$ cat config.mk
export PLATFORM = asap7
export DESIGN_NAME = game_controller
export DESIGN_NICKNAME = d
export VERILOG_FILES = /design/src/rtl/minesweeper_pkg.sv /design/src/rtl/mine_lfsr.sv /design/src/rtl/game_controller.sv
export SDC_FILE = /design/constraint.sdc
export NUM_CORES = 1
export LEC_CHECK = 0
export ABC_AREA = 1
export BUFFER_PORTS_ARGS = -buffer_cell BUFx2_ASAP7_75t_R
export CAP_MARGIN = 15
export CORE_MARGIN = 2
export CORE_UTILIZATION = 25
export CORNER = TC
export CTS_BUF_LIST = BUFx16f_ASAP7_75t_R
export DETAILED_ROUTE_END_ITERATION = 16
export RECOVER_POWER = 100
export SLEW_MARGIN = 20
export SYNTH_ARGS = -nofsm -noshare
export SYNTH_HDL_FRONTEND = slang
export SYNTH_SLANG_ARGS = --single-unit
$ cat constraint.sdc
# times in ps, capacitances in fF
create_clock -name clk -period 555 [get_ports clk]
set_input_delay 27.75 -clock clk [delete_from_list [all_inputs] [get_ports clk]]
set_output_delay 27.75 -clock clk [all_outputs]
set_load 0.5 [all_outputs]
$ cat src/rtl/minesweeper_pkg.sv
// ============================================================================
// minesweeper_pkg: board geometry, game-state encodings and cell indexing.
// Revision: 1.0
// ============================================================================
`default_nettype none

package minesweeper_pkg;

  localparam int BOARD_DIM = 8;
  localparam int NUM_CELLS = BOARD_DIM * BOARD_DIM;

  typedef enum logic [2:0] {
    ST_IDLE = 3'd0,
    ST_GEN  = 3'd1,
    ST_PLAY = 3'd2,
    ST_LOST = 3'd3,
    ST_WON  = 3'd4
  } game_state_t;

  // Flat cell index 8*x+y; with an 8x8 board this is just {x, y}.
  function automatic logic [5:0] idx(input logic [2:0] x, input logic [2:0] y);
    return {x, y};
  endfunction

endpackage

`default_nettype wire

$ cat src/rtl/mine_lfsr.sv
// ============================================================================
// mine_lfsr: free-running 16-bit Fibonacci LFSR (taps 16,14,13,11).
// Revision: 1.0
// ============================================================================
`default_nettype none

module mine_lfsr (
  input  logic        clk,
  input  logic        rst_n,
  input  logic [15:0] seed,
  output logic [15:0] lfsr_out
);

  logic [15:0] r_lfsr;
  logic        w_fb;

  assign w_fb = r_lfsr[15] ^ r_lfsr[13] ^ r_lfsr[12] ^ r_lfsr[10];

  always_ff @(posedge clk) begin
    if (!rst_n) begin
      r_lfsr <= seed;
    end else begin
      r_lfsr <= {r_lfsr[14:0], w_fb};
    end
  end

  assign lfsr_out = r_lfsr;

endmodule

`default_nettype wire

$ cat src/rtl/game_controller.sv
// ============================================================================
// game_controller: Minesweeper round sequencer - mine placement, win/loss
// detection and cursor neighbourhood mine count.  Revision: 1.0
// ============================================================================
`default_nettype none

module game_controller
  import minesweeper_pkg::*;
#(
  parameter int          NUM_MINES = 10,
  parameter logic [15:0] LFSR_SEED = 16'hACE1
) (
  input  logic                 clk,
  input  logic                 rst_n,
  input  logic                 btn_start,
  input  logic [NUM_CELLS-1:0] clicked_flat,
  input  logic [5:0]           num_clicked,
  input  logic [2:0]           cursor_X,
  input  logic [2:0]           cursor_Y,
  output logic                 load_new_map,
  output logic [NUM_CELLS-1:0] mine_flat,
  output logic [2:0]           game_state,
  output logic                 cursor_mine,
  output logic [3:0]           cursor_adj
);

  localparam logic [5:0] C_MINE_TARGET = 6'(NUM_MINES);
  localparam logic [5:0] C_WIN_CLICKS  = 6'(64 - NUM_MINES);
  localparam logic [2:0] C_EDGE        = 3'(BOARD_DIM - 1);

  game_state_t          r_state;
  game_state_t          w_state_nxt;
  logic [NUM_CELLS-1:0] r_mine_flat;
  logic [NUM_CELLS-1:0] w_mine_nxt;
  logic [5:0]           r_mine_cnt;
  logic [5:0]           w_cnt_nxt;
  logic                 r_load;
  logic [NUM_CELLS-1:0] r_clicked;
  logic [5:0]           r_num_clicked;
  logic                 r_cursor_mine;
  logic [3:0]           r_cursor_adj;
  logic [15:0]          w_lfsr;
  logic [5:0]           w_gen_idx;
  logic                 w_restart;
  logic                 w_unused_lfsr;

  mine_lfsr u_lfsr (
    .clk      (clk),
    .rst_n    (rst_n),
    .seed     (LFSR_SEED),
    .lfsr_out (w_lfsr)
  );

  assign w_gen_idx     = w_lfsr[5:0];
  assign w_unused_lfsr = ^w_lfsr[15:6];

  always_comb begin
    w_state_nxt = r_state;
    w_mine_nxt  = r_mine_flat;
    w_cnt_nxt   = r_mine_cnt;
    w_restart   = 1'b0;
    unique case (r_state)
      ST_IDLE: w_restart = btn_start;
      ST_GEN: begin
        // A position already holding a mine burns the cycle; no duplicates.
        if (!r_mine_flat[w_gen_idx]) begin
          w_mine_nxt[w_gen_idx] = 1'b1;
          w_cnt_nxt             = r_mine_cnt + 6'd1;
          if (w_cnt_nxt == C_MINE_TARGET) w_state_nxt = ST_PLAY;
        end
      end
      ST_PLAY: begin
        if (btn_start)                       w_restart   = 1'b1;
        else if (|(r_clicked & r_mine_flat)) w_state_nxt = ST_LOST;
        else if (r_num_clicked == C_WIN_CLICKS) w_state_nxt = ST_WON;
      end
      ST_LOST, ST_WON: w_restart = btn_start;
      default: w_state_nxt = ST_IDLE;
    endcase
    if (w_restart) begin
      w_state_nxt = ST_GEN;
      w_mine_nxt  = '0;
      w_cnt_nxt   = '0;
    end
  end

  always_ff @(posedge clk) begin
    if (!rst_n) begin
      r_state       <= ST_IDLE;
      r_mine_flat   <= '0;
      r_mine_cnt    <= '0;
      r_load        <= 1'b1;
      r_clicked     <= '0;
      r_num_clicked <= '0;
    end else begin
      r_state       <= w_state_nxt;
      r_mine_flat   <= w_mine_nxt;
      r_mine_cnt    <= w_cnt_nxt;
      r_load        <= (w_state_nxt == ST_IDLE) || (w_state_nxt == ST_GEN);
      r_clicked     <= clicked_flat;
      r_num_clicked <= num_clicked;
    end
  end

  // Neighbour lookup: off-board neighbours are gated to zero, never wrapped.
  logic       w_xlo, w_xhi, w_ylo, w_yhi;
  logic [2:0] w_xm, w_xp, w_ym, w_yp;
  logic [7:0] w_nb;
  logic [3:0] w_adj;

  assign w_xlo = (cursor_X != 3'd0);
  assign w_xhi = (cursor_X != C_EDGE);
  assign w_ylo = (cursor_Y != 3'd0);
  assign w_yhi = (cursor_Y != C_EDGE);
  assign w_xm  = cursor_X - 3'd1;
  assign w_xp  = cursor_X + 3'd1;
  assign w_ym  = cursor_Y - 3'd1;
  assign w_yp  = cursor_Y + 3'd1;

  assign w_nb[0] = w_xlo & w_ylo & r_mine_flat[idx(w_xm, w_ym)];
  assign w_nb[1] = w_xlo &         r_mine_flat[idx(w_xm, cursor_Y)];
  assign w_nb[2] = w_xlo & w_yhi & r_mine_flat[idx(w_xm, w_yp)];
  assign w_nb[3] =         w_ylo & r_mine_flat[idx(cursor_X, w_ym)];
  assign w_nb[4] =         w_yhi & r_mine_flat[idx(cursor_X, w_yp)];
  assign w_nb[5] = w_xhi & w_ylo & r_mine_flat[idx(w_xp, w_ym)];
  assign w_nb[6] = w_xhi &         r_mine_flat[idx(w_xp, cursor_Y)];
  assign w_nb[7] = w_xhi & w_yhi & r_mine_flat[idx(w_xp, w_yp)];

  assign w_adj = 4'(w_nb[0]) + 4'(w_nb[1]) + 4'(w_nb[2]) + 4'(w_nb[3])
               + 4'(w_nb[4]) + 4'(w_nb[5]) + 4'(w_nb[6]) + 4'(w_nb[7]);

  always_ff @(posedge clk) begin
    if (!rst_n) begin
      r_cursor_mine <= 1'b0;
      r_cursor_adj  <= '0;
    end else begin
      r_cursor_mine <= r_mine_flat[idx(cursor_X, cursor_Y)];
      r_cursor_adj  <= w_adj;
    end
  end

  assign load_new_map = r_load;
  assign mine_flat    = r_mine_flat;
  assign game_state   = r_state;
  assign cursor_mine  = r_cursor_mine;
  assign cursor_adj   = r_cursor_adj;

endmodule

`default_nettype wire

Word level (Yosys, flattened, before mapping)

Cells that the tools add are included.

Output and inout port bits: 73
Word-level logic and storage cells: 101
Bits of input ports: 79
Bits in registers: 165

Reduce and logical (&&, ||, !) cells: 10
Multiplexer cells: 31
$lt $le $gt $ge: 11
Add/subtract/negate cells: 12
Equality and inequality tests: 9
Bitwise operators: 19

Operators with widths:

| kind                                                                   | number |
|---|---|
| 6-bit by 7-bit < comparator with 1-bit output (second input constant)  | 10 |
| 64-bit AND                                                             | 1 |
| 64-bit bitwise OR                                                      | 1 |
| 64-bit OR reduction                                                    | 1 |
| 1-bit binary-select mux with 6-bit select                              | 10 |
| 3-bit two-way mux                                                      | 6 |
| 4-bit by 1-bit adder with 4-bit output                                 | 4 |
| 1-bit AND                                                              | 12 |
| 1-bit two-way mux                                                      | 12 |
| 3-bit one-hot mux with 3 select lines                                  | 1 |
| 3-bit by 1-bit adder with 3-bit output (second input constant)         | 2 |
| 6-bit by 1-bit adder with 6-bit output (second input constant)         | 1 |
| 1-bit demux with 6-bit select                                          | 1 |
| 3-bit by 1-bit == test with 1-bit output (second input constant)       | 2 |
| 3-bit by 2-bit == test with 1-bit output (second input constant)       | 2 |
| 6-bit by 4-bit == test with 1-bit output (second input constant)       | 1 |
| 6-bit == test (second input constant)                                  | 1 |
| 6-bit by 1-bit >= comparator with 1-bit output (second input constant) | 1 |
| 3-bit zero test                                                        | 2 |
| 3-bit inequality test (second input constant)                          | 2 |
| 3-bit nonzero test                                                     | 2 |
| 3-bit by 1-bit subtractor with 3-bit output (second input constant)    | 2 |
| 3-bit by 1-bit adder with 4-bit output                                 | 1 |
| 2-bit by 1-bit adder with 3-bit output                                 | 1 |
| 10 further kinds                                                       | 13 |

Logic depth before layout (Yosys ltp)

Gate-level depths: netlist of run 1.

Depth after elaboration: 11
Depth in mapped cells: 22
Depth with buffers taken out: 20

Hierarchy

Synthesis of run 1 repeated with hierarchy kept, for this count alone.

Cells, all modules: 1267
Area total of the unflattened synthesis: 149.387 µm²

By module, submodules not included:

| module          | area an instance (µm²) | cells each | sequential area each (µm²) | times used |
|---|---|---|---|---|
| game_controller | 139.822                | 1196       | 43.448                     | 1 |
| mine_lfsr       | 9.564                  | 71         | 4.666                      | 1 |

Worst setup path before layout of run 1

Ideal clock, no wire load.

Kind: input to register
From: input cursor_Y[0]
To: register r_cursor_adj[2], in the netlist cursor_adj[2]
Stages: 21
Slack: -18.1 ps
Setup time: 21.6 ps
Arrival: 551.4 ps
Path through: BUFx4f -> INVx2 -> BUFx3 -> AO21x1 -> AO21x1 -> AO21x1 -> NAND2x1 -> NOR2x1 -> AO21x1 -> AO21x1 -> AO21x1 -> AOI21x1 -> FAx1 -> INVx1 -> FAx1 -> INVx1 -> FAx1 -> INVx1 -> NAND3x1 -> XOR2x1 -> AOI21x1

Longest elaborated chain between the ends: 11

RTL lines:

| what                                                | RTL line               | source |
|---|---|---|
| from (decl)                                         | game_controller.sv:19  | `input logic [2:0] cursor_Y,` |
| 3-bit by 1-bit subtractor with 3-bit output         | game_controller.sv:117 | `assign w_ym = cursor_Y - 3'd1;` |
| 1-bit binary-select mux with 6-bit select           | game_controller.sv:120 | `assign w_nb[0] = w_xlo & w_ylo & r_mine_flat[idx(w_xm, w_ym)];` |
| 1-bit two-way mux (implied by the code)             | game_controller.sv:120 |  |
| 1-bit AND                                           | game_controller.sv:120 |  |
| 1-bit by 1-bit adder with 2-bit output              | game_controller.sv:129 | `assign w_adj = 4'(w_nb[0]) + 4'(w_nb[1]) + 4'(w_nb[2]) + 4'(w_nb[3])` |
| 2-bit by 1-bit adder with 3-bit output              | game_controller.sv:129 |  |
| 3-bit by 1-bit adder with 4-bit output              | game_controller.sv:129 |  |
| 4-bit by 1-bit adder with 4-bit output (3 in a row) | game_controller.sv:130 | `+ 4'(w_nb[4]) + 4'(w_nb[5]) + 4'(w_nb[6]) + 4'(w_nb[7]);` |
| 4-bit by 1-bit adder with 4-bit output *            | game_controller.sv:130 |  |
| to (signal assigned)                                | game_controller.sv:138 | `r_cursor_adj <= w_adj;` |
| to (decl)                                           | game_controller.sv:41  | `logic [3:0] r_cursor_adj;` |

Every way passes the cells marked *; elsewhere a longest branch is shown, timed or not. The select of a mux whose other input is x is not followed.
A chain may end at the register's enable or synchronous reset.

Worst setup path after layout of run 1

From: register u_lfsr.r_lfsr[0], in the netlist u_lfsr.lfsr_out[0]
To: register r_mine_flat[55], in the netlist mine_flat[55]

Longest elaborated chain between the ends: 5

RTL lines:

| what                                                                                                                                  | RTL line              | source |
|---|---|---|
| from (decl)                                                                                                                           | mine_lfsr.sv:14       | `logic [15:0] r_lfsr;` |
| from (signal assigned)                                                                                                                | mine_lfsr.sv:23       | `r_lfsr <= {r_lfsr[14:0], w_fb};` |
| 6-bit by 7-bit < comparator with 1-bit output (implied by the code) or 6-bit by 1-bit >= comparator with 1-bit output (tied branches) | game_controller.sv:67 | `w_mine_nxt[w_gen_idx] = 1'b1;` |
| 1-bit logical AND (implied by the code)                                                                                               | game_controller.sv:67 |  |
| 1-bit two-way mux (implied by the code)                                                                                               | game_controller.sv:67 |  |
| 1-bit demux with 6-bit select                                                                                                         | game_controller.sv:67 |  |
| 64-bit bitwise OR (no source line)                                                                                                    | --                    |  |
| to (signal assigned)                                                                                                                  | game_controller.sv:97 | `r_mine_flat <= w_mine_nxt;` |
| to (decl)                                                                                                                             | game_controller.sv:33 | `logic [NUM_CELLS-1:0] r_mine_flat;` |

Several ways; a longest one is shown, not always the timed one. The select of a mux whose other input is x is not followed.

==> results of run 1 <==
-- per-stage QoR --
stage                     total power, mW  instance area [µm²]  setup TNS (ps)  util [%]
after global routing                 1.03                  195            -735      33.2
after CTS                            1.01                  195           -1.19      33.4
final                                1.01                  195            -283      33.2
after detailed placement            0.575                  176            -111      30.1
after floorplan                     0.531                  150               0         -
after global placement              0.574                  176           -98.6      30.1
-- registers in the layout, indices dropped and copies added (netlist names) --
signal / count
r_num_clicked: 6
mine_flat: 64
u_lfsr.lfsr_out: 16
load_new_map: 1
cursor_mine: 1
cursor_adj: 4
r_clicked: 64
r_mine_cnt: 6
game_state: 3
-- cells in the mapped netlist, drive strengths merged, types with 18 or more instances --
library cell,number,area share [%]
NOR2,172,10
DFFHQN,165,32
NAND2,156,10
AO21,151,8.9
INV,121,3.7
AOI21,102,8.0
AND2,85,5.0
BUF,73,4.6
OAI21,57,4.5
OR3,37,2.2
OAI22,28,2.7
AND3,22,1.3
OA21,18,1.2
-- routing by layer --
layer | GRT usage, % | part of all wire [%] | vias up
M7 | 0 | 0 | -
M6 | 0 | 0 | 0
M5 | 1.46 | 2.6 | 0
M4 | 3.38 | 11 | 133
M3 | 13.9 | 47 | 770
M2 | 15.8 | 39 | 6804
M1 | - | - | 4937
-- worst max-delay path, delay by kind of cell (launching register included) --
family / cells / cell delay [ps]
buffers and inverters: 3 / 161
AOI/OAI and AO/OA: 2 / 43
DFF: 1 / 88
and+or+nand+nor: 7 / 233
-- what timing repair did --
item / 4_1_cts / 5_1_grt
setup endpoints to repair: 1 / 4
setup buffers: 4 / 2
pin swaps: 4 / 0
hold buffers: 136 / 0
endpoints found under the hold margin: 70 / 0
gates resized for setup: 0 / 0
-- power by group through the flow --
stage | Clock, mW | Sequential [mW] | Combinational, mW
finish | 0.415 | 0.377 | 0.215
global route | 0.433 | 0.377 | 0.224
CTS | 0.421 | 0.377 | 0.213
detailed placement | 0 | 0.386 | 0.188
global placement | 0 | 0.386 | 0.187
floorplan | 0 | 0.384 | 0.147
-- cell families (layout without fill, tap and decap cells) --
kind of cell,Yosys count,count (layout),share of synthesized area [%]
simple gates,504,504,31.2
buf+inv,194,638,8.29
flops,165,165,32.3
compound gates,366,366,26.4
xor+xnor,13,13,1.41
fa+ha+maj,3,3,0.411
-- final timing paths --
| check | startpoint | endpoint | slack, ps | cells after the start |
|---|---|---|---|---|
| worst min-delay path | clicked_flat[28] | r_clicked[28] | 5 | 3 |
| worst min register to register | u_lfsr.lfsr_out[7] | u_lfsr.lfsr_out[8] | 44 | 1 |
| worst max-delay path | u_lfsr.lfsr_out[0] | mine_flat[55] | -13 | 12 |
| worst max register to register | u_lfsr.lfsr_out[0] | mine_flat[55] | -13 | 12 |
-- area by class of cell --
type | instances | share of cell area [%]
clock inverter | 13 | 1.40
timing repair buffer | 486 | 19.9
sequential | 165 | 24.7
tap | 178 | 2.67
clock buffer | 18 | 2.97
multi-input combinational | 886 | 45.5
inverter | 121 | 2.84
==> metrics.log, run 1 <==
INFO  metric timing.critical_path.from_type = flip-flop
INFO  metric crit_path_frequent_cell = NAND2x1_ASAP7_75t_R
INFO  metric effective_utilization_at_floorplan = 25.4%
INFO  metric vias = 12600
INFO  metric final_max_tran_viols = 0
INFO  metric final_common_cell = BUFx2_ASAP7_75t_R
INFO  metric register_area = 48.1 µm²
INFO  metric route.detailed.drc = 0
INFO  metric netSwitchingPower = 0.303 mW
INFO  metric cts_buf_count = 17
INFO  metric post_synth.cell_area_avg = 0.120 µm²
INFO  metric area_growth_synth_to_finish = 30.6%
INFO  metric critical-path-max-stage-delay = 88 ps
INFO  metric ir_drop = 2.34 mV
INFO  metric floorplan.die.height = 28.4 µm
INFO  metric multi_input_area = 88.5 µm²
INFO  metric max_freq = 1760 MHz
INFO  metric share_comb_of_total_power = 21.3%
INFO  metric first_global_vias = 11600
INFO  metric preCtsSetupSlack = -36.5 ps
INFO  metric min-delay-path-class = in -> reg
INFO  metric worst-setup-path-type = reg -> reg
INFO  metric async_flop_share = 0%
INFO  metric gpl.final_weighted_congestion = 0.597
INFO  metric final-hold-violation-count = 0
INFO  metric worstPathCellList = INVx4, AND3x1, NAND2x1, AND4x1, AO21x1, NAND2x1, NOR2x2, NAND3x2, INVx2, BUFx3, NAND2x1, AOI21x1
INFO  metric power.clock.fraction = 41.3%
INFO  metric routedLengthm2 = 1820 µm
INFO  metric finalWorstPathRequiredPeriod = 568 ps
INFO  metric worst_setup_hold_path_clk_slew = 14 ps
INFO  metric gr-usage-all-layers = 7.09%
INFO  metric setup_viol = 36
INFO  metric timing_worst_slew_pin_value = 212 ps
INFO  metric yosys_warnings = 1
INFO  metric grt_first_pass_wirelength = 6910 µm
INFO  metric timing.hold.ws = 4.65 ps
INFO  metric route.m3.wl = 2230 µm
INFO  metric power_report.internal_total = 0.704 mW
INFO  metric mappedNetlistArea = 149 µm²
INFO  metric final_net_count = 1759
INFO  metric maxCapViolations = 0
INFO  metric rows = 89
INFO  metric seqPwrFrac = 37.4%
INFO  metric routed_wire_length = 4720 µm
INFO  metric timing.critical_path.arrival = 619 ps
INFO  metric worst_ep_required_time = 606 ps
INFO  metric synth.lib_cells_used.distinct = 40
INFO  metric dpl.cell_count = 1694
INFO  metric grt_start_max_net_pins = 82
INFO  metric core_region_area = 585 µm²
INFO  metric drt-pass1-iter-count = 4
INFO  metric rsz0062_at_grt = true
INFO  metric vias_per_cell = 6.77
INFO  metric worst_setup_path_end_kind = flip-flop
INFO  metric fp.dieW = 28.4 µm
INFO  metric ctsLongestPathBuffers = 2
INFO  metric drtIter0Drc = 230
INFO  metric static-leakage-power = 188 nW
INFO  metric ant_nets = 0
INFO  metric io_pins = 152
INFO  metric die_area = 807 µm²
INFO  metric net_switching_share_of_the_total_power = 30.1%
INFO  metric tritoncts = done
INFO  metric violations_in_the_final_reports = setup timing
INFO  metric mostFrequentLayoutCells = BUFx2_ASAP7_75t_R, NOR2x1_ASAP7_75t_R, DFFHQNx1_ASAP7_75t_R, AO21x1_ASAP7_75t_R, NAND2x1_ASAP7_75t_R
INFO  metric final_min_period_over_clock_period = 102%
INFO  metric drive_above_1_share = 39.5%
INFO  metric later_pin_clock_latency_in_the_skew_report = 69 ps
INFO  metric post_synthesis_net_count = 1327
INFO  metric critical_path.max_fanout = 29
INFO  metric dp.final_hpwl = 3800 µm
INFO  metric htree_levels = 4
INFO  metric worst_clock_skew = 13.6 ps
INFO  metric nFillCells = 2737
INFO  metric grt_overflow = 0
INFO  metric ys_ff_latch = 165
INFO  metric dr_wl_m4 = 541 µm
INFO  metric slowest_stage = DFFHQNx1_ASAP7_75t_R
INFO  metric status = complete, but fails checks
INFO  metric route.detailed.wl_per_inst = 2.53 µm
INFO  metric power_density = 5180 nW/µm²
INFO  metric finish.cell_count_without_fillers = 1867
INFO  metric final.setup.worst_slack = -13.4 ps
INFO  metric maxSlewHeadroom = 33.8%
INFO  metric synth_seq_area_share = 32.3%
INFO  metric tritoncts_num_sinks = 165
INFO  metric synthFlopType = DFFHQNx1_ASAP7_75t_R
INFO  metric antenna-diode-count = 0
INFO  metric postSynthCellCount = 1245
INFO  metric root_buffer = BUFx16f_ASAP7_75t_R
INFO  metric io_buffers = 151
Power figures use the tool's default switching activity.
==> run 2: changes to the inputs <==
--- a/config.mk
+++ b/config.mk
@@ -8,11 +8,14 @@
 export ABC_AREA = 1
 export BUFFER_PORTS_ARGS = -buffer_cell BUFx2_ASAP7_75t_R
 export CAP_MARGIN = 15
+export CELL_PAD_IN_SITES_DETAIL_PLACEMENT = 0
+export CELL_PAD_IN_SITES_GLOBAL_PLACEMENT = 1
 export CORE_MARGIN = 2
 export CORE_UTILIZATION = 25
 export CORNER = TC
 export CTS_BUF_LIST = BUFx16f_ASAP7_75t_R
 export DETAILED_ROUTE_END_ITERATION = 16
+export PLACE_DENSITY_LB_ADDON = 0.1
 export RECOVER_POWER = 100
 export SLEW_MARGIN = 20
 export SYNTH_ARGS = -nofsm -noshare
==> metrics.log, run 2 (synthesis gave the netlist of run 1 again) <==
INFO  metric maxCapViolations = 0
INFO  metric ant_nets = 0
INFO  metric grt_overflow = 0
INFO  metric maxSlewHeadroom = 23.7%
INFO  metric route.detailed.wl_per_inst = 2.71 µm
INFO  metric post-route-util = 33.1%
INFO  metric drive_above_1_share = 39.2%
INFO  metric ctsLongestPathBuffers = 2
INFO  metric tritoncts = done
INFO  metric htree_levels = 4
INFO  metric vias = 12300
INFO  metric finalWorstPathRequiredPeriod = 557 ps
INFO  metric routed_wire_length = 5070 µm
INFO  metric floorplan.die.height = 28.4 µm
INFO  metric nFillCells = 2928
INFO  metric root_buffer = BUFx16f_ASAP7_75t_R
INFO  metric io_buffers = 151
INFO  metric worst_setup_path_end_kind = flip-flop
INFO  metric post_route_total_power = 1.01 mW
INFO  metric rows = 89
INFO  metric final_max_tran_viols = 0
INFO  metric worstPathCellList = AO21x1, AO21x1, AO21x1, NAND2x1, NOR2x1, AO21x1, AO21x1, AO21x1, AOI21x1, FAx1, INVx1, FAx1, INVx1, FAx1, INVx1, XOR2x2, NAND3x1, XOR2x1, AOI21x1
INFO  metric worst_clock_skew = 15.0 ps
INFO  metric final-hold-violation-count = 0
INFO  metric vias_per_cell = 6.59
INFO  metric final.setup.worst_slack = -1.73 ps
INFO  metric finalSetupTns = -1.73 ps
INFO  metric cts_buf_count = 17
INFO  metric static-leakage-power = 187 nW
INFO  metric timing_worst_slew_pin_value = 244 ps
INFO  metric area_growth_synth_to_finish = 29.9%
INFO  metric antenna-diode-count = 0
INFO  metric io_pins = 152
INFO  metric slowest_stage = DFFHQNx1_ASAP7_75t_R
INFO  metric critical_path.max_fanout = 3
INFO  metric timing.critical_path.arrival = 601 ps
INFO  metric critical-path-max-stage-delay = 66 ps
INFO  metric power_density = 5200 nW/µm²
INFO  metric core_region_area = 585 µm²
INFO  metric crit_path_frequent_cell = AO21x1_ASAP7_75t_R
INFO  metric violations_in_the_final_reports = setup timing
INFO  metric multi_input_area = 88.2 µm²
INFO  metric reg2reg_slack = -2 ps
INFO  metric worst_setup_hold_path_clk_slew = 14 ps
INFO  metric setup_viol = 1
INFO  metric fp.dieW = 28.4 µm
INFO  metric dp.final_hpwl = 4150 µm
INFO  metric ir_drop = 2.88 mV
INFO  metric drt-pass1-iter-count = 3
INFO  metric final_common_cell = BUFx2_ASAP7_75t_R
INFO  metric min-delay-path-class = in -> reg
INFO  metric cts_resized = 0
INFO  metric grt_start_max_net_pins = 63
INFO  metric effective_utilization_at_floorplan = 25.4%
INFO  metric gpl.final_weighted_congestion = 0.562
INFO  metric tritoncts_num_sinks = 165
INFO  metric rsz0062_at_grt = true
INFO  metric drtIter0Drc = 171
INFO  metric first_global_vias = 11300
INFO  metric worst_ep_required_time = 599 ps
INFO  metric status = complete, but fails checks
INFO  metric gr-usage-all-layers = 7.63%
INFO  metric later_pin_clock_latency_in_the_skew_report = 70 ps
INFO  metric final_min_period_over_clock_period = 100%
INFO  metric grt_first_pass_wirelength = 7290 µm
INFO  metric worst-setup-path-type = reg -> reg
INFO  metric worst-path-buf-inv = 3
INFO  metric die_area = 807 µm²
INFO  metric final_net_count = 1760
INFO  metric max_freq = 1800 MHz
INFO  metric timing.hold.ws = 10.4 ps
INFO  metric timing.critical_path.from_type = flip-flop
INFO  metric mostFrequentLayoutCells = BUFx2_ASAP7_75t_R, NOR2x1_ASAP7_75t_R, DFFHQNx1_ASAP7_75t_R, AO21x1_ASAP7_75t_R, NAND2x1_ASAP7_75t_R
INFO  metric route.detailed.drc = 0
INFO  metric preCtsSetupSlack = -42.4 ps
INFO  metric timing.critical_path.max_delay_family = compound AO/OA/AOI/OAI gates
INFO  metric register_area = 48.1 µm²
-- run 2: stage by stage --
step / cells / area (µm²)
after floorplan: 1245 / 150
after global placement: 1694 / 176
after detailed placement: 1694 / 176
after CTS: 1868 / 195
after global routing: 1869 / 194
final: 1869 / 194
-- run 2: report_power, final --
part,leakage [nW],switching [mW],internal [mW]
logic,139,0.115,0.0914
registers,36.9,0.00834,0.368
clock network,11.4,0.176,0.248
total,187,0.299,0.707
-- run 2: layer usage --
metal  track usage (%)  vias up  wire [µm]
M6                   0        0          0
M7                   0        -          0
M2                18.0     6759       2270
M5                1.74        0        141
M4                2.51      115        310
M3                14.9      499       2350
M1                   -     4940          -
-- run 2: path summary, 6_finish.rpt --
kind                      start             endpoint  cells after the start
min reg2reg  u_lfsr.lfsr_out[9]  u_lfsr.lfsr_out[10]                      1
max reg2reg        mine_flat[0]        cursor_adj[2]                     19
min            clicked_flat[42]        r_clicked[42]                      4
max                mine_flat[0]        cursor_adj[2]                     19
-- run 2: cell type report --
| type | count | area share (%) |
|---|---|---|
| sequential | 165 | 24.9 |
| multi-input combinational | 886 | 45.6 |
| clock buffer | 19 | 3.15 |
| clock inverter | 13 | 1.01 |
| timing repair buffer | 487 | 19.8 |
| inverter | 121 | 2.86 |
| tap | 178 | 2.68 |
-- run 2: what timing repair did --
item | CTS | global route
setup buffers | 2 | 1
hold buffers | 140 | 0
endpoints found under the hold margin | 70 | 0
endpoints found under the setup margin | 1 | 4
-- run 2: tightest hold or removal path, delay by kind of cell --
| kind | cells | cell delay [ps] |
|---|---|---|
| buffers and inverters | 3 | 48 |
| and+or+nand+nor | 1 | 17 |
==> run 3: changes to the inputs <==
--- a/config.mk
+++ b/config.mk
@@ -15,6 +15,7 @@
 export CORNER = TC
 export CTS_BUF_LIST = BUFx16f_ASAP7_75t_R
 export DETAILED_ROUTE_END_ITERATION = 16
+export MAX_ROUTING_LAYER = M5
 export PLACE_DENSITY_LB_ADDON = 0.1
 export RECOVER_POWER = 100
 export SLEW_MARGIN = 20
==> metrics.log, run 3 (synthesis gave the netlist of run 1 again) <==
INFO  metric violations_in_the_final_reports = setup timing
INFO  metric area_of_all_placed_cells_without_fillers = 195 µm²
INFO  metric crit_path_frequent_cell = NAND2x1_ASAP7_75t_R
INFO  metric final_min_period_over_clock_period = 100%
INFO  metric gr-usage-all-layers = 9.95%
INFO  metric slowest_stage = AND3x1_ASAP7_75t_R
INFO  metric ctsLongestPathBuffers = 2
INFO  metric final_net_count = 1769
INFO  metric worst-setup-path-type = reg -> reg
INFO  metric worst-path-buf-inv = 3
INFO  metric final_max_tran_viols = 0
INFO  metric final_common_cell = BUFx2_ASAP7_75t_R
INFO  metric gpl.final_weighted_congestion = 0.618
INFO  metric static-leakage-power = 189 nW
INFO  metric cts_buf_count = 17
INFO  metric r2r.worst_path.cells = 12
INFO  metric vias_per_cell = 6.59
INFO  metric tritoncts_num_sinks = 165
INFO  metric ir_drop = 2.44 mV
INFO  metric worst_clock_skew = 11.6 ps
INFO  metric preCtsSetupSlack = -41.0 ps
INFO  metric rows = 89
INFO  metric grt_first_pass_wirelength = 7270 µm
INFO  metric area_growth_synth_to_finish = 30.7%
INFO  metric finalSetupTns = -0.383 ps
INFO  metric route.detailed.drc = 0
INFO  metric timing_worst_slew_pin_value = 242 ps
INFO  metric worstPathCellList = INVx4, AND3x1, NAND2x1, AND4x1, AO21x1, NAND2x1, NOR2x2, NAND3x1, INVx3, BUFx6f, NAND2x1, AOI21x1
INFO  metric grt_start_max_net_pins = 63
INFO  metric fp.dieW = 28.4 µm
INFO  metric timing.critical_path.max_delay_family = simple AND/OR/NAND/NOR gates
INFO  metric setup_viol = 3
INFO  metric worst_setup_path_end_kind = flip-flop
INFO  metric mostFrequentLayoutCells = BUFx2_ASAP7_75t_R, NOR2x1_ASAP7_75t_R, DFFHQNx1_ASAP7_75t_R, AO21x1_ASAP7_75t_R, NAND2x1_ASAP7_75t_R
INFO  metric vias = 12400
INFO  metric reg2reg_slack = -0.2 ps
INFO  metric critical_path.max_fanout = 20
INFO  metric min-delay-path-class = in -> reg
INFO  metric timing.critical_path.arrival = 604 ps
INFO  metric status = complete, but fails checks
INFO  metric post_dp_cell_area = 177 µm²
INFO  metric maxSlewHeadroom = 24.2%
INFO  metric max_freq = 1800 MHz
INFO  metric finalWorstPathRequiredPeriod = 555 ps
INFO  metric maxCapViolations = 0
INFO  metric timing.critical_path.from_type = flip-flop
INFO  metric tritoncts = done
INFO  metric io_pins = 152
INFO  metric hold_start = clicked_flat[54]
INFO  metric later_pin_clock_latency_in_the_skew_report = 69 ps
INFO  metric dp.final_hpwl = 4170 µm
INFO  metric floorplan.die.height = 28.4 µm
INFO  metric io_buffers = 151
INFO  metric antenna-diode-count = 0
INFO  metric routed_wire_length = 5130 µm
INFO  metric effective_utilization_at_floorplan = 25.4%
INFO  metric root_buffer = BUFx16f_ASAP7_75t_R
INFO  metric min_path_cells = 4
INFO  metric grt_overflow = 0
INFO  metric drtIter0Drc = 204
INFO  metric htree_levels = 4
INFO  metric rsz0062_at_grt = true
INFO  metric worst_setup_hold_path_clk_slew = 13 ps
INFO  metric final-hold-violation-count = 0
INFO  metric power_density = 5130 nW/µm²
INFO  metric critical_path.reg2reg.startpoint = u_lfsr.lfsr_out[0]
INFO  metric nFillCells = 2951
INFO  metric drive_above_1_share = 39.9%
INFO  metric critical-path-max-stage-delay = 89 ps
INFO  metric first_global_vias = 11500
INFO  metric ant_nets = 0
INFO  metric die_area = 807 µm²
INFO  metric worst_ep_required_time = 604 ps
INFO  metric final.setup.worst_slack = -0.199 ps
INFO  metric min_delay_worst_endpoint = r_clicked[54]
INFO  metric route.detailed.wl_per_inst = 2.73 µm
INFO  metric capturing_point_of_the_worst_reg2reg_path = mine_flat[29]
INFO  metric drt-pass1-iter-count = 4
INFO  metric core_region_area = 585 µm²
run 3: cell types whose count changed in the layout (fill, tap and decap cells not counted), moves of 3 or more:
cell	change
BUFx6f_ASAP7_75t_R	+3
BUFx3_ASAP7_75t_R	+4
NAND2x1_ASAP7_75t_R	-4
NAND2x2_ASAP7_75t_R	+4
run 3: power breakdown:
part,internal [mW],switching (mW),total (mW)
combinational,0.0936,0.116,0.210
sequential,0.367,0.00847,0.376
clock,0.237,0.176,0.413
total,0.698,0.301,0.999
run 3: worst register-to-register path: cells and delay by family, from the launching register on:
family	cells	stage delay, ps
flip-flops	1	70
AND/OR/NAND/NOR	7	262
AO/OA/AOI/OAI	2	39
buffers and inverters	3	164
run 3: routing by layer:
layer | wire length, µm | up-vias | share of wire (%) | track usage [%]
M7 | 0 | - | 0 | -
M6 | 0 | 0 | 0 | -
M5 | 162 | 0 | 3.2 | 1.85
M4 | 277 | 114 | 5.4 | 2.42
M3 | 2380 | 431 | 46 | 14.8
M2 | 2310 | 6881 | 45 | 18.2
M1 | - | 4959 | - | -
run 3: layout make-up:
class | count | area, µm² | area share (%)
sequential | 165 | 48.1 | 24.7
inverter | 121 | 5.54 | 2.85
timing repair buffer | 496 | 39.3 | 20.2
tap | 178 | 5.19 | 2.67
clock inverter | 14 | 2.26 | 1.16
multi-input combinational | 886 | 88.5 | 45.4
clock buffer | 18 | 5.77 | 2.97
run 3: stage by stage:
step / power [mW] / util, % / instances / hold WS [ps]
5_1_grt: 1.03 / 33.3 / 1878 / 10.9
3_3_place_gp: 0.575 / 30.2 / 1698 / 46.6
4_1_cts: 1.01 / 33.4 / 1873 / 7.07
6_report: 0.999 / 33.3 / 1878 / 11.7
2_1_floorplan: 0.531 / - / 1245 / 33.8
3_5_place_dp: 0.574 / 30.2 / 1698 / 46.0
run 3: worst max-delay path by stage:
stage / from / to / slack [ps] / cells past startpoint
6_report: u_lfsr.lfsr_out[0] / mine_flat[29] / -0.2 / 12
5_1_grt: mine_flat[4] / cursor_adj[2] / -17 / 20
4_1_cts: mine_flat[4] / cursor_adj[2] / -2 / 18
3_5_place_dp: cursor_Y[0] / cursor_adj[2] / -41 / 21
3_3_place_gp: cursor_Y[0] / cursor_adj[2] / -40 / 20
2_1_floorplan: cursor_Y[1] / cursor_adj[2] / 0.1 / 20
run 3: timing repair:
action | CTS | global route
pin swaps | 2 | 8
setup buffers | 3 | 5
gates resized for setup | 0 | 1
hold buffers | 140 | 0
endpoints found under the hold margin | 70 | 0
setup endpoints to repair | 2 | 4
